==> src/rtl/apa102_out.sv <==
// APA102 LED strip driver: serialises a start frame, LED_CNT pixel frames and an end frame
// onto sck/sda from a shadow copy of the pixel data captured at the start of each transfer.
module apa102_out #(
  parameter int         LED_CNT    = 7,
  parameter int         CLK_DIV    = 2,
  parameter logic [4:0] BRIGHTNESS = 5'h1F,
  parameter int         END_BITS   = 32
) (
  input  logic                   clk,
  input  logic                   rst_n,
  input  logic [24*LED_CNT-1:0]  data,
  input  logic                   start,
  output logic                   busy,
  output logic                   done,
  output logic                   sck,
  output logic                   sda
);

  localparam int SW = 24 * LED_CNT;
  localparam int DW = $clog2(CLK_DIV + 1);
  localparam int LW = $clog2(LED_CNT + 1);
  localparam int EW = $clog2(END_BITS + 1);

  typedef enum logic [1:0] {IDLE, START_FRAME, LED_FRAME, END_FRAME} state_t;

  state_t        state;
  logic [DW-1:0] div_cnt;
  logic          high;
  logic [4:0]    bit_cnt;
  logic [LW-1:0] led_idx;
  logic [EW-1:0] end_cnt;
  logic [SW-1:0] shadow;

  state_t        nstate;
  logic [4:0]    nbit;
  logic [LW-1:0] nled;
  logic [EW-1:0] nend;
  logic          nval;
  logic          last_bit;
  logic          pix_bit;
  logic          next_pix;

  // Position and value of the bit following the one currently on the wire.
  always_comb begin
    nstate   = state;
    nbit     = bit_cnt + 5'd1;
    nled     = led_idx;
    nend     = end_cnt;
    nval     = 1'b1;
    last_bit = 1'b0;
    pix_bit  = (state == LED_FRAME) && (bit_cnt >= 5'd8);
    // The shadow shifts as each pixel bit finishes, so a following pixel bit is one below the top.
    next_pix = pix_bit ? shadow[SW-2] : shadow[SW-1];
    case (state)
      START_FRAME: begin
        if (bit_cnt == 5'd31) nstate = LED_FRAME;
        else                  nval   = 1'b0;
      end
      LED_FRAME: begin
        if (bit_cnt == 5'd31) begin
          if (led_idx == LW'(LED_CNT - 1)) begin
            nstate = END_FRAME;
            nend   = '0;
          end else begin
            nled = led_idx + 1'b1;
          end
        end else if (nbit < 5'd3) begin
          nval = 1'b1;
        end else if (nbit < 5'd8) begin
          nval = BRIGHTNESS[3'(5'd7 - nbit)];
        end else begin
          nval = next_pix;
        end
      end
      END_FRAME: begin
        nbit = bit_cnt;
        nend = end_cnt + 1'b1;
        if (end_cnt == EW'(END_BITS - 1)) last_bit = 1'b1;
      end
      default: ;
    endcase
  end

  always_ff @(posedge clk or negedge rst_n) begin
    if (!rst_n) begin
      state   <= IDLE;
      div_cnt <= '0;
      high    <= 1'b0;
      bit_cnt <= '0;
      led_idx <= '0;
      end_cnt <= '0;
      shadow  <= '0;
      busy    <= 1'b0;
      done    <= 1'b0;
      sck     <= 1'b0;
      sda     <= 1'b0;
    end else begin
      done <= 1'b0;
      if (state == IDLE) begin
        if (start) begin
          state   <= START_FRAME;
          busy    <= 1'b1;
          shadow  <= data;
          sck     <= 1'b0;
          sda     <= 1'b0;
          div_cnt <= '0;
          high    <= 1'b0;
          bit_cnt <= '0;
          led_idx <= '0;
          end_cnt <= '0;
        end
      end else if (div_cnt != DW'(CLK_DIV - 1)) begin
        div_cnt <= div_cnt + 1'b1;
      end else begin
        div_cnt <= '0;
        if (!high) begin
          high <= 1'b1;
          sck  <= 1'b1;
        end else begin
          high <= 1'b0;
          sck  <= 1'b0;
          if (pix_bit) shadow <= shadow << 1;
          if (last_bit) begin
            state <= IDLE;
            busy  <= 1'b0;
            done  <= 1'b1;
            sda   <= 1'b0;
          end else begin
            state   <= nstate;
            bit_cnt <= nbit;
            led_idx <= nled;
            end_cnt <= nend;
            sda     <= nval;
          end
        end
      end
    end
  end

endmodule

==> config.mk <==
export PLATFORM = asap7
export DESIGN_NAME = apa102_out
export DESIGN_NICKNAME = d
export VERILOG_FILES = /design/src/rtl/apa102_out.sv
export SDC_FILE = /design/constraint.sdc
export NUM_CORES = 1
export LEC_CHECK = 0
export BUFFER_PORTS_ARGS = -buffer_cell BUFx4_ASAP7_75t_R
export CELL_PAD_IN_SITES_DETAIL_PLACEMENT = 0
export CELL_PAD_IN_SITES_GLOBAL_PLACEMENT = 1
export CORE_MARGIN = 3
export CORE_UTILIZATION = 45
export CORNER = TC
export CTS_CLUSTER_DIAMETER = 30
export DETAILED_ROUTE_END_ITERATION = 8
export PLACE_DENSITY_LB_ADDON = 0.15
export SYNTH_ARGS = -nofsm -noshare
export SYNTH_HDL_FRONTEND = slang
export SYNTH_SLANG_ARGS = --single-unit
==> constraint.sdc <==
# times in ps, capacitances in fF
create_clock -name clk -period 380 [get_ports clk]
set_input_delay 38 -clock clk [delete_from_list [all_inputs] [get_ports clk]]
set_output_delay 38 -clock clk [all_outputs]
set_load 0.5 [all_outputs]
==> results of run 1 <==
-- area by class of cell --
class | instances | area share (%)
multi-input combinational | 603 | 34.1
sequential | 190 | 38.2
tie | 190 | 4.41
clock buffer | 21 | 2.19
inverter | 19 | 0.449
timing repair buffer | 366 | 17.6
clock inverter | 11 | 0.952
tap | 130 | 2.01
-- power by group --
group / internal [µW] / total, µW / leakage (µW) / switching, µW
Combinational: 64.6 / 112 / 0.122 / 47.2
Clock: 242 / 481 / 0.00758 / 239
Sequential: 492 / 492 / 0.0386 / 0
-- sequential cells by signal, summed over array words and instances, names as in the netlist --
| name | count |
|---|---|
| state | 2 |
| busy | 1 |
| led_idx | 3 |
| sda | 1 |
| bit_cnt | 5 |
| end_cnt | 6 |
| div_cnt | 2 |
| shadow | 168 |
| done | 1 |
| high | 1 |
-- metal layers --
metal | vias to the layer above | global-route usage (%)
M2 | 6111 | 15.9
M3 | 545 | 12.0
M7 | - | 0
M4 | 134 | 2.66
M1 | 3996 | -
M6 | 0 | 0
M5 | 0 | 3.95
-- what timing repair did --
action / 4_1_cts / 5_1_grt
setup endpoints to repair: 0 / 0
endpoints found under the hold margin: 229 / 10
setup buffers: 0 / 0
hold buffers: 163 / 10
-- cells by family after synthesis --
family	synth area share (%)
simple gates	13.4
compound gates	30.8
other cells	0.0302
flops	49.7
buf+inv	6.01
-- cell usage after synthesis, drive strengths merged (2+ instances only) --
cell type    n  area, µm²
DFFASRHQN  190       72.0
NAND2      177       15.5
AOI21      173       20.2
OA211      171       19.9
BUF         80       7.87
INV         19      0.846
AO21        15       1.31
NOR2        11      0.962
OAI21       10       1.17
AND3         7      0.612
OR3          7      0.612
AND4         4      0.408
OA21         4      0.408
OAI22        4      0.583
OR4          4      0.408
AND2         3      0.262
AO32         2      0.233
OR2          2      0.175
-- stage by stage --
| step | power [µW] | instances | setup WS [ps] | hold slack, ps |
|---|---|---|---|---|
| 6_report | 1080 | 1530 | -14.4 | 9.93 |
| 5_1_grt | 1110 | 1530 | 7.96 | 4.62 |
| 4_1_cts | 1090 | 1520 | 55.4 | 0.0648 |
| 3_5_place_dp | 585 | 1325 | 55.6 | 57.0 |
| 3_3_place_gp | 585 | 1325 | 63.0 | 56.3 |
| 2_1_floorplan | 520 | 1082 | 92.2 | 16.8 |
-- final timing paths --
check                              endpoint  slack [ps]  cells after the start
worst max register to register   shadow[37]         -14                      4
worst max-delay path             shadow[37]         -14                      4
worst min-delay path             shadow[11]          10                      4
min in group clk                  shadow[0]          10                      4
worst min register to register  shadow[164]          56                      1
max in group asynchronous       shadow[113]         307                      4
-- worst register-to-register path, delay by kind of cell (launching register included) --
kind / cells / stage delay (ps)
simple gates: 1 / 46
buf+inv: 1 / 38
compound gates: 2 / 206
flops: 1 / 78
==> impl_metrics.toml, run 1 <==
[critical_path]
crit_chain = "AND2x2 > BUFx10 > OA211x2 > AOI21x1"
cp.required_ps = 441
cp-start-kind = "flop"
crit_arrival_ps = 455
critPathBufInv = 1
timing.rr.start = "state[1]"
cp_slowest_cell = "OA211x2"
critical_path.top_delay_family = "compound AO/OA/AOI/OAI gates"
worstSetupPathType = "reg -> reg"
worst_path_largest_cell_delay_ps = 90
path_max_fanout = 110
end_kind = "flop"
startpoint = "state[1]"

[route]
ant_nets = 0
via_per_inst = 7.05
wl_m4_um = 308
drt_pass1_iterations = 4
routed.top_layer = "M5"
wl_per_cell_um = 2.20
m2Wirelength_um = 1300
drt-total-wl_um = 3370
drc = 0
dr_wl_m3_um = 1490
drtIter0Drc = 370
route.vias.total = 10800

[synthesis]
yosysUniqueCellTypes = 32
yosysWarnings = 1
syn_area_per_cell_um2 = 0.162
synthArstFlopShare_pct = 100
syn_area_um2 = 145
syn_inst = 893
yosys_register_bits = 190
synth-seq-area-share_pct = 49.7
synth_ff_type = "DFFASRHQNx1"

[sta]
fmax_mhz = 2540
slew_viol_final = 19
layout_min_cycle_time_ps = 394
hold_viol_final = 0
grt_setup_unrepaired = "false"
clock-skew-final_ps = 7.14
worst_pin_slew_ps = 327
fin_ws_ps = -14.4
tns_ps = -156
finalSetupViolCount = 22
timing.slew.headroom_pct = -2.07
min_period_over_period_pct = 104

[global_route]
grt_pass1_vias = 9939
grt_pass1_wl_um = 5300
gr-total-overflow = 0
grt_max_degree = 161
grt_usage_pct = 6.97

[clocking]
cts-root-buf = "BUFx4"
cts_tree = "done"
cts.sinks = 190
path_clk_slew_ps = 21
cts_buffers = 17
htree_levels = 4
clk-insertion-delay-late_ps = 88
clockBufferDepth = 2

[run]
cap_violations = 0

[floorplanning]
die_y_um = 24.0
start_util_pct = 46.2
rows = 65
core_area_um2 = 314
ios = 175
fp.dieW_um = 24.0
dieArea_um2 = 574

[cells_and_area]
fillCellCount = 1660
stdcell_area_um2 = 188
regArea_um2 = 72.0
utilization_pct = 60.0
diodes = 0
nNetsFinal = 1558
layout-drive-gt1-share_pct = 41.5
multi_input_area_um2 = 64.2
area.growth.synth_to_final_pct = 29.9
layout_common_cells = "DFFASRHQNx1, TIEHIx1, NAND2x1"

[power]
powerDensity_mw_per_mm2 = 5760
ir_worst_vdd_v = 0.00232
leakagePower_uw = 0.168

[placed_design]
dp_hpwl_um = 2280
finalWeightedCongestion = 0.543
placed_cell_area_um2 = 170
portBuffers = 174

[hold_path]
worstHoldPathType = "in -> async"

[outcome]
status = "complete, but fails checks"
violations = "slew limit, setup timing"
Note: power is estimated with default switching activity, not from simulation.
==> inputs of run 2 (changes only) <==
--- a/config.mk
+++ b/config.mk
@@ -5,14 +5,15 @@
 export SDC_FILE = /design/constraint.sdc
 export NUM_CORES = 1
 export LEC_CHECK = 0
-export BUFFER_PORTS_ARGS = -buffer_cell BUFx4_ASAP7_75t_R
 export CELL_PAD_IN_SITES_DETAIL_PLACEMENT = 0
 export CELL_PAD_IN_SITES_GLOBAL_PLACEMENT = 1
 export CORE_MARGIN = 3
 export CORE_UTILIZATION = 45
 export CORNER = TC
 export CTS_CLUSTER_DIAMETER = 30
+export CTS_CLUSTER_SIZE = 24
 export DETAILED_ROUTE_END_ITERATION = 8
+export DONT_BUFFER_PORTS = 1
 export PLACE_DENSITY_LB_ADDON = 0.15
 export SYNTH_ARGS = -nofsm -noshare
 export SYNTH_HDL_FRONTEND = slang
==> run 2 against run 1 <==
The flow finishes with violations (hold timing, setup timing). Sequential cell count unchanged. Clock skew down 1.0 ps. Critical path depth up 2. Total power down 3.3%. Core utilization down 1.5 points. Global-route usage down 0.16 points. Worst setup slack worse by 8.4 ps. Count of clock-buffer cells in the layout up 5. Non-clock buffer count up 4. First-iteration DRC count down 4.3%. Critical endpoint is now shadow[119]. Largest power group unchanged.
==> impl_metrics.toml, run 2 (same netlist as run 1, synthesis figures left out) <==
[clocking]
clk-insertion-delay-late_ps = 87
path_clk_slew_ps = 18
cts_tree = "done"
cts_buffers = 17
htree_levels = 4
cts.sinks = 190
cts-root-buf = "BUFx4"
clockBufferDepth = 2

[sta]
fin_ws_ps = -22.8
clock-skew-final_ps = 6.12
slew_viol_final = 0
layout_min_cycle_time_ps = 403
worst_pin_slew_ps = 244
finalSetupViolCount = 46
timing.slew.headroom_pct = 23.8
min_period_over_period_pct = 106
hold_viol_final = 1
hold_ws_ps = -1.05
fmax_mhz = 2480

[route]
drc = 0
via_per_inst = 7.06
wl_per_cell_um = 2.19
route.vias.total = 10800
drt-total-wl_um = 3370
drtIter0Drc = 354
drt_pass1_iterations = 5
ant_nets = 0

[critical_path]
cp_slowest_cell = "OA211x2"
worstSetupPathType = "reg -> reg"
crit_top_cell = "AOI21x1"
crit_arrival_ps = 466
r2r_setup_slack_ps = -23
end_kind = "flop"
critical_path.top_delay_family = "compound AO/OA/AOI/OAI gates"
startpoint = "state[1]"
r2r_end = "shadow[119]"
crit_chain = "AND2x2 > NAND2x2 > AOI21x1 > BUFx6f > OA211x2 > AOI21x1"
path_max_fanout = 100
worst_path_largest_cell_delay_ps = 100
critPathBufInv = 1
cp.required_ps = 443
cp.depth = 6
ff2ff_path_depth = 6
timing.rr.start = "state[1]"
cp-start-kind = "flop"
endpoint = "shadow[119]"

[placed_design]
finalWeightedCongestion = 0.571
preCtsSetupSlack_ps = 25.3
place_inst = 1150
dp_hpwl_um = 2190
portBuffers = 0

[global_route]
grt_max_degree = 191
grt_pass1_wl_um = 5120
grt_usage_pct = 6.81
grt_pass1_vias = 9549
gr-total-overflow = 0

[cells_and_area]
reg.largest.list = "shadow: 168 flops, end_cnt: 6 flops, bit_cnt: 5 flops"
final_common_cell = "BUFx2"
regMostFlops = "shadow"
nNetsFinal = 1562
layout-drive-gt1-share_pct = 41.7
instances_no_fill = 1534
layout_common_cells = "BUFx2, DFFASRHQNx1, TIEHIx1"
largest_reg_flops = 168
diodes = 0
area.growth.synth_to_final_pct = 26.6
utilization_pct = 58.5

[hold_path]
worstHoldPathType = "in -> async"

[power]
leakagePower_uw = 0.172
pwr-share-seq_pct = 47.0
combPwrFrac_pct = 6.4
ir_worst_vdd_v = 0.00281
p_int_uw = 792
switching_share_pct = 24.5
clock_power_share_pct = 46.6
powerDensity_mw_per_mm2 = 5720
p_sw_uw = 257

[floorplanning]
dieArea_um2 = 574
rows = 65
fp.dieW_um = 24.0
start_util_pct = 46.2
core_area_um2 = 314
ios = 175
die_y_um = 24.0

[outcome]
violations = "hold timing, setup timing"
status = "complete, but fails checks"

[run]
cap_violations = 0
## run 2: layer usage
metal  wire, µm  vias to the layer above  global-route usage, %  part of all wire (%)
M7            0                        -                      0                     0
M6            0                        0                      0                     0
M5          273                        0                   4.22                   8.1
M4          339                      132                   2.90                    10
M3         1500                      541                   11.5                    45
M2         1250                     6150                   15.3                    37
M1            -                     4004                      -                     -
## run 2: cell type report
type                    instances  area, µm²
fillers                      1607        130
flip-flops and latches        190       72.0
multi-input cells             603       64.3
repair buffers                370       28.7
tie cells                     190       8.31
clock buffers                  26       4.96
well taps                     130       3.79
inverters                      19      0.846
clock inverters                 6      0.700
## run 2: power groups by stage
stage	clock network (µW)	logic, µW	registers, µW
6_report	489	67.1	493
5_1_grt	515	71.6	492
4_1_cts	499	51.1	494
3_5_place_dp	0	13.3	506
3_3_place_gp	0	13.3	506
2_1_floorplan	0	13.3	506
## run 2: worst min-delay path by stage
stage / from / cells past startpoint / slack (ps) / end
6_report: rst_n / 4 / -1 / shadow[149]
5_1_grt: data[80] / 5 / 0.7 / shadow[80]
4_1_cts: data[15] / 3 / -28 / shadow[15]
3_5_place_dp: rst_n / 0 / 28 / shadow[152]
2_1_floorplan: rst_n / 0 / 17 / bit_cnt[0]
3_3_place_gp: rst_n / 0 / 29 / shadow[151]
## run 2: worst min-delay path, stage by stage
cell and delay, ps:
BUFx2 13, BUFx2 16, BUFx2 17, BUFx8 33
## run 2: stage by stage
| step | power (µW) | TNS (ps) | area (µm²) | hold WS, ps |
|---|---|---|---|---|
| 2_1_floorplan | 520 | 0 | 153 | 16.8 |
| 3_3_place_gp | 520 | 0 | 151 | 28.7 |
| 3_5_place_dp | 520 | 0 | 151 | 27.7 |
| 4_1_cts | 1040 | 0 | 174 | -28.5 |
| 5_1_grt | 1080 | -2.97 | 184 | 0.709 |
| 6_report | 1050 | -614 | 184 | -1.05 |
## run 2: timing repair
item | in CTS | in global routing
setup endpoints to repair | 0 | 65
hold endpoints to repair | 366 | 108
hold buffers | 237 | 111
setup buffers | 0 | 2
==> inputs of run 3 (changes only) <==
--- a/config.mk
+++ b/config.mk
@@ -14,6 +14,7 @@
 export CTS_CLUSTER_SIZE = 24
 export DETAILED_ROUTE_END_ITERATION = 8
 export DONT_BUFFER_PORTS = 1
+export MAX_ROUTING_LAYER = M5
 export PLACE_DENSITY_LB_ADDON = 0.15
 export SYNTH_ARGS = -nofsm -noshare
 export SYNTH_HDL_FRONTEND = slang
==> run 3 against run 2 <==
The flow finishes with violations (setup timing). Sequential share of layout area shrank 0.11 points. Die area stayed put. Clock skew up 0.85 ps. Total power is 0.70% lower. Highest routed layer unchanged.
==> impl_metrics.toml, run 3 (same netlist as run 1, synthesis figures left out) <==
[outcome]
status = "complete, but fails checks"
violations = "setup timing"

[sta]
timing.slew.headroom_pct = 34.2
fmax_mhz = 2610
worst_pin_slew_ps = 210
min_period_over_period_pct = 101
grt_setup_unrepaired = "false"
clock-skew-final_ps = 6.97
slew_viol_final = 0
layout_min_cycle_time_ps = 382
fin_ws_ps = -2.45
hold_viol_final = 0
hold_ws_ps = 6.86
finalSetupViolCount = 9

[cells_and_area]
layout-drive-gt1-share_pct = 42.0
area.growth.synth_to_final_pct = 27.0
largest_reg_flops = 168
nNetsFinal = 1569
final_common_cell = "BUFx2"
layout_common_cells = "BUFx2, DFFASRHQNx1, TIEHIx1"
regMostFlops = "shadow"
diodes = 0
utilization_pct = 58.7
reg.largest.list = "shadow: 168 flops, end_cnt: 6 flops, bit_cnt: 5 flops"

[power]
power_uw = 1040
leakagePower_uw = 0.174
clock_power_share_pct = 46.3
switching_share_pct = 25.1
p_sw_uw = 262
combPwrFrac_pct = 6.5
ir_worst_vdd_v = 0.00243
pwr-share-seq_pct = 47.3
p_int_uw = 780
powerDensity_mw_per_mm2 = 5660

[critical_path]
cp.required_ps = 445
path_max_fanout = 100
crit_top_cell = "AOI21x1"
critical_path.top_delay_family = "compound AO/OA/AOI/OAI gates"
critPathBufInv = 1
crit_arrival_ps = 448
cp-start-kind = "flop"
startpoint = "state[1]"
worstSetupPathType = "reg -> reg"
crit_chain = "AND2x2 > NAND2x2 > AOI21x1 > BUFx6f > OA211x2 > AOI21x1"
worst_path_largest_cell_delay_ps = 89
end_kind = "flop"
cp_slowest_cell = "OA211x2"
timing.rr.start = "state[1]"

[global_route]
gr-total-overflow = 0
grt_pass1_wl_um = 5180
grt_usage_pct = 8.96
grt_pass1_vias = 9403
grt_max_degree = 191

[route]
drt_pass1_iterations = 4
drc = 0
route.vias.total = 10800
wl_per_cell_um = 2.20
ant_nets = 0
drtIter0Drc = 297
drt-total-wl_um = 3390
via_per_inst = 7.04

[clocking]
htree_levels = 4
cts.sinks = 190
cts-root-buf = "BUFx4"
clk-insertion-delay-late_ps = 89
cts_tree = "done"
clockBufferDepth = 2
cts_buffers = 17
path_clk_slew_ps = 22

[placed_design]
finalWeightedCongestion = 0.601
portBuffers = 0
dp_hpwl_um = 2210
preCtsSetupSlack_ps = 29.6

[floorplanning]
rows = 65
start_util_pct = 46.2
fp.dieW_um = 24.0
die_y_um = 24.0
ios = 175
core_area_um2 = 314
dieArea_um2 = 574

[hold_path]
worstHoldStart = "data[143]"
worstHoldPathType = "in -> reg"

[run]
cap_violations = 0
## run 3: changes by cell type in the layout (fill, tap and decap cells not counted), sizes merged
| cell | previous run | this run |
|---|---|---|
| INV | 24 | 25 |
| BUF | 396 | 402 |
| CKINVDC | 1 | 0 |
## run 3: per-layer routing
metal / global-route usage (%) / part of all wire (%) / wire length [µm]
M2: 15.7 / 38 / 1300
M3: 12.0 / 47 / 1600
M4: 2.60 / 8.3 / 282
M5: 3.79 / 6.2 / 212
M6: - / 0 / 0
M7: - / 0 / 0
## run 3: power by group through the flow
stage | Clock, µW | Combinational [µW] | Sequential [µW]
6_report | 482 | 67.4 | 492
5_1_grt | 508 | 71.8 | 491
4_1_cts | 489 | 50.7 | 494
3_5_place_dp | 0 | 13.3 | 506
3_3_place_gp | 0 | 13.3 | 506
2_1_floorplan | 0 | 13.3 | 506
## run 3: final cells by class
class                   count  area (µm²)
fillers                  1667         130
well taps                 130        3.79
inverters                  19       0.846
tie cells                 190        8.31
flip-flops and latches    190        72.0
clock inverters             6       0.539
repair buffers            377        29.6
multi-input cells         603        64.3
clock buffers              25        4.71
## run 3: worst paths after layout
kind / to / slack (ps) / cells past startpoint
worst max-delay path: shadow[40] / -2 / 6
worst min-delay path: shadow[143] / 7 / 5
worst max register to register: shadow[40] / -2 / 6
worst min register to register: shadow[143] / 56 / 1
max in group asynchronous: shadow[87] / 207 / 7
min in group asynchronous: shadow[14] / 12 / 5
## run 3: worst min-delay path: stages
cell and delay (ps):
BUFx2 16, NAND2x1 10, BUFx2 17, OA211x2 23
AOI21x1 8
## run 3: timing repair
item                                    CTS  global route
setup buffers                             0             1
hold buffers                            237           118
hold endpoints to repair                366           108
endpoints found under the setup margin    0            49
## run 3: per-stage QoR
step	TNS, ps	std cells	area [µm²]
2_1_floorplan	0	1082	153
3_3_place_gp	0	1151	152
3_5_place_dp	0	1151	152
4_1_cts	0	1419	174
5_1_grt	0	1540	184
6_report	-10.2	1540	184
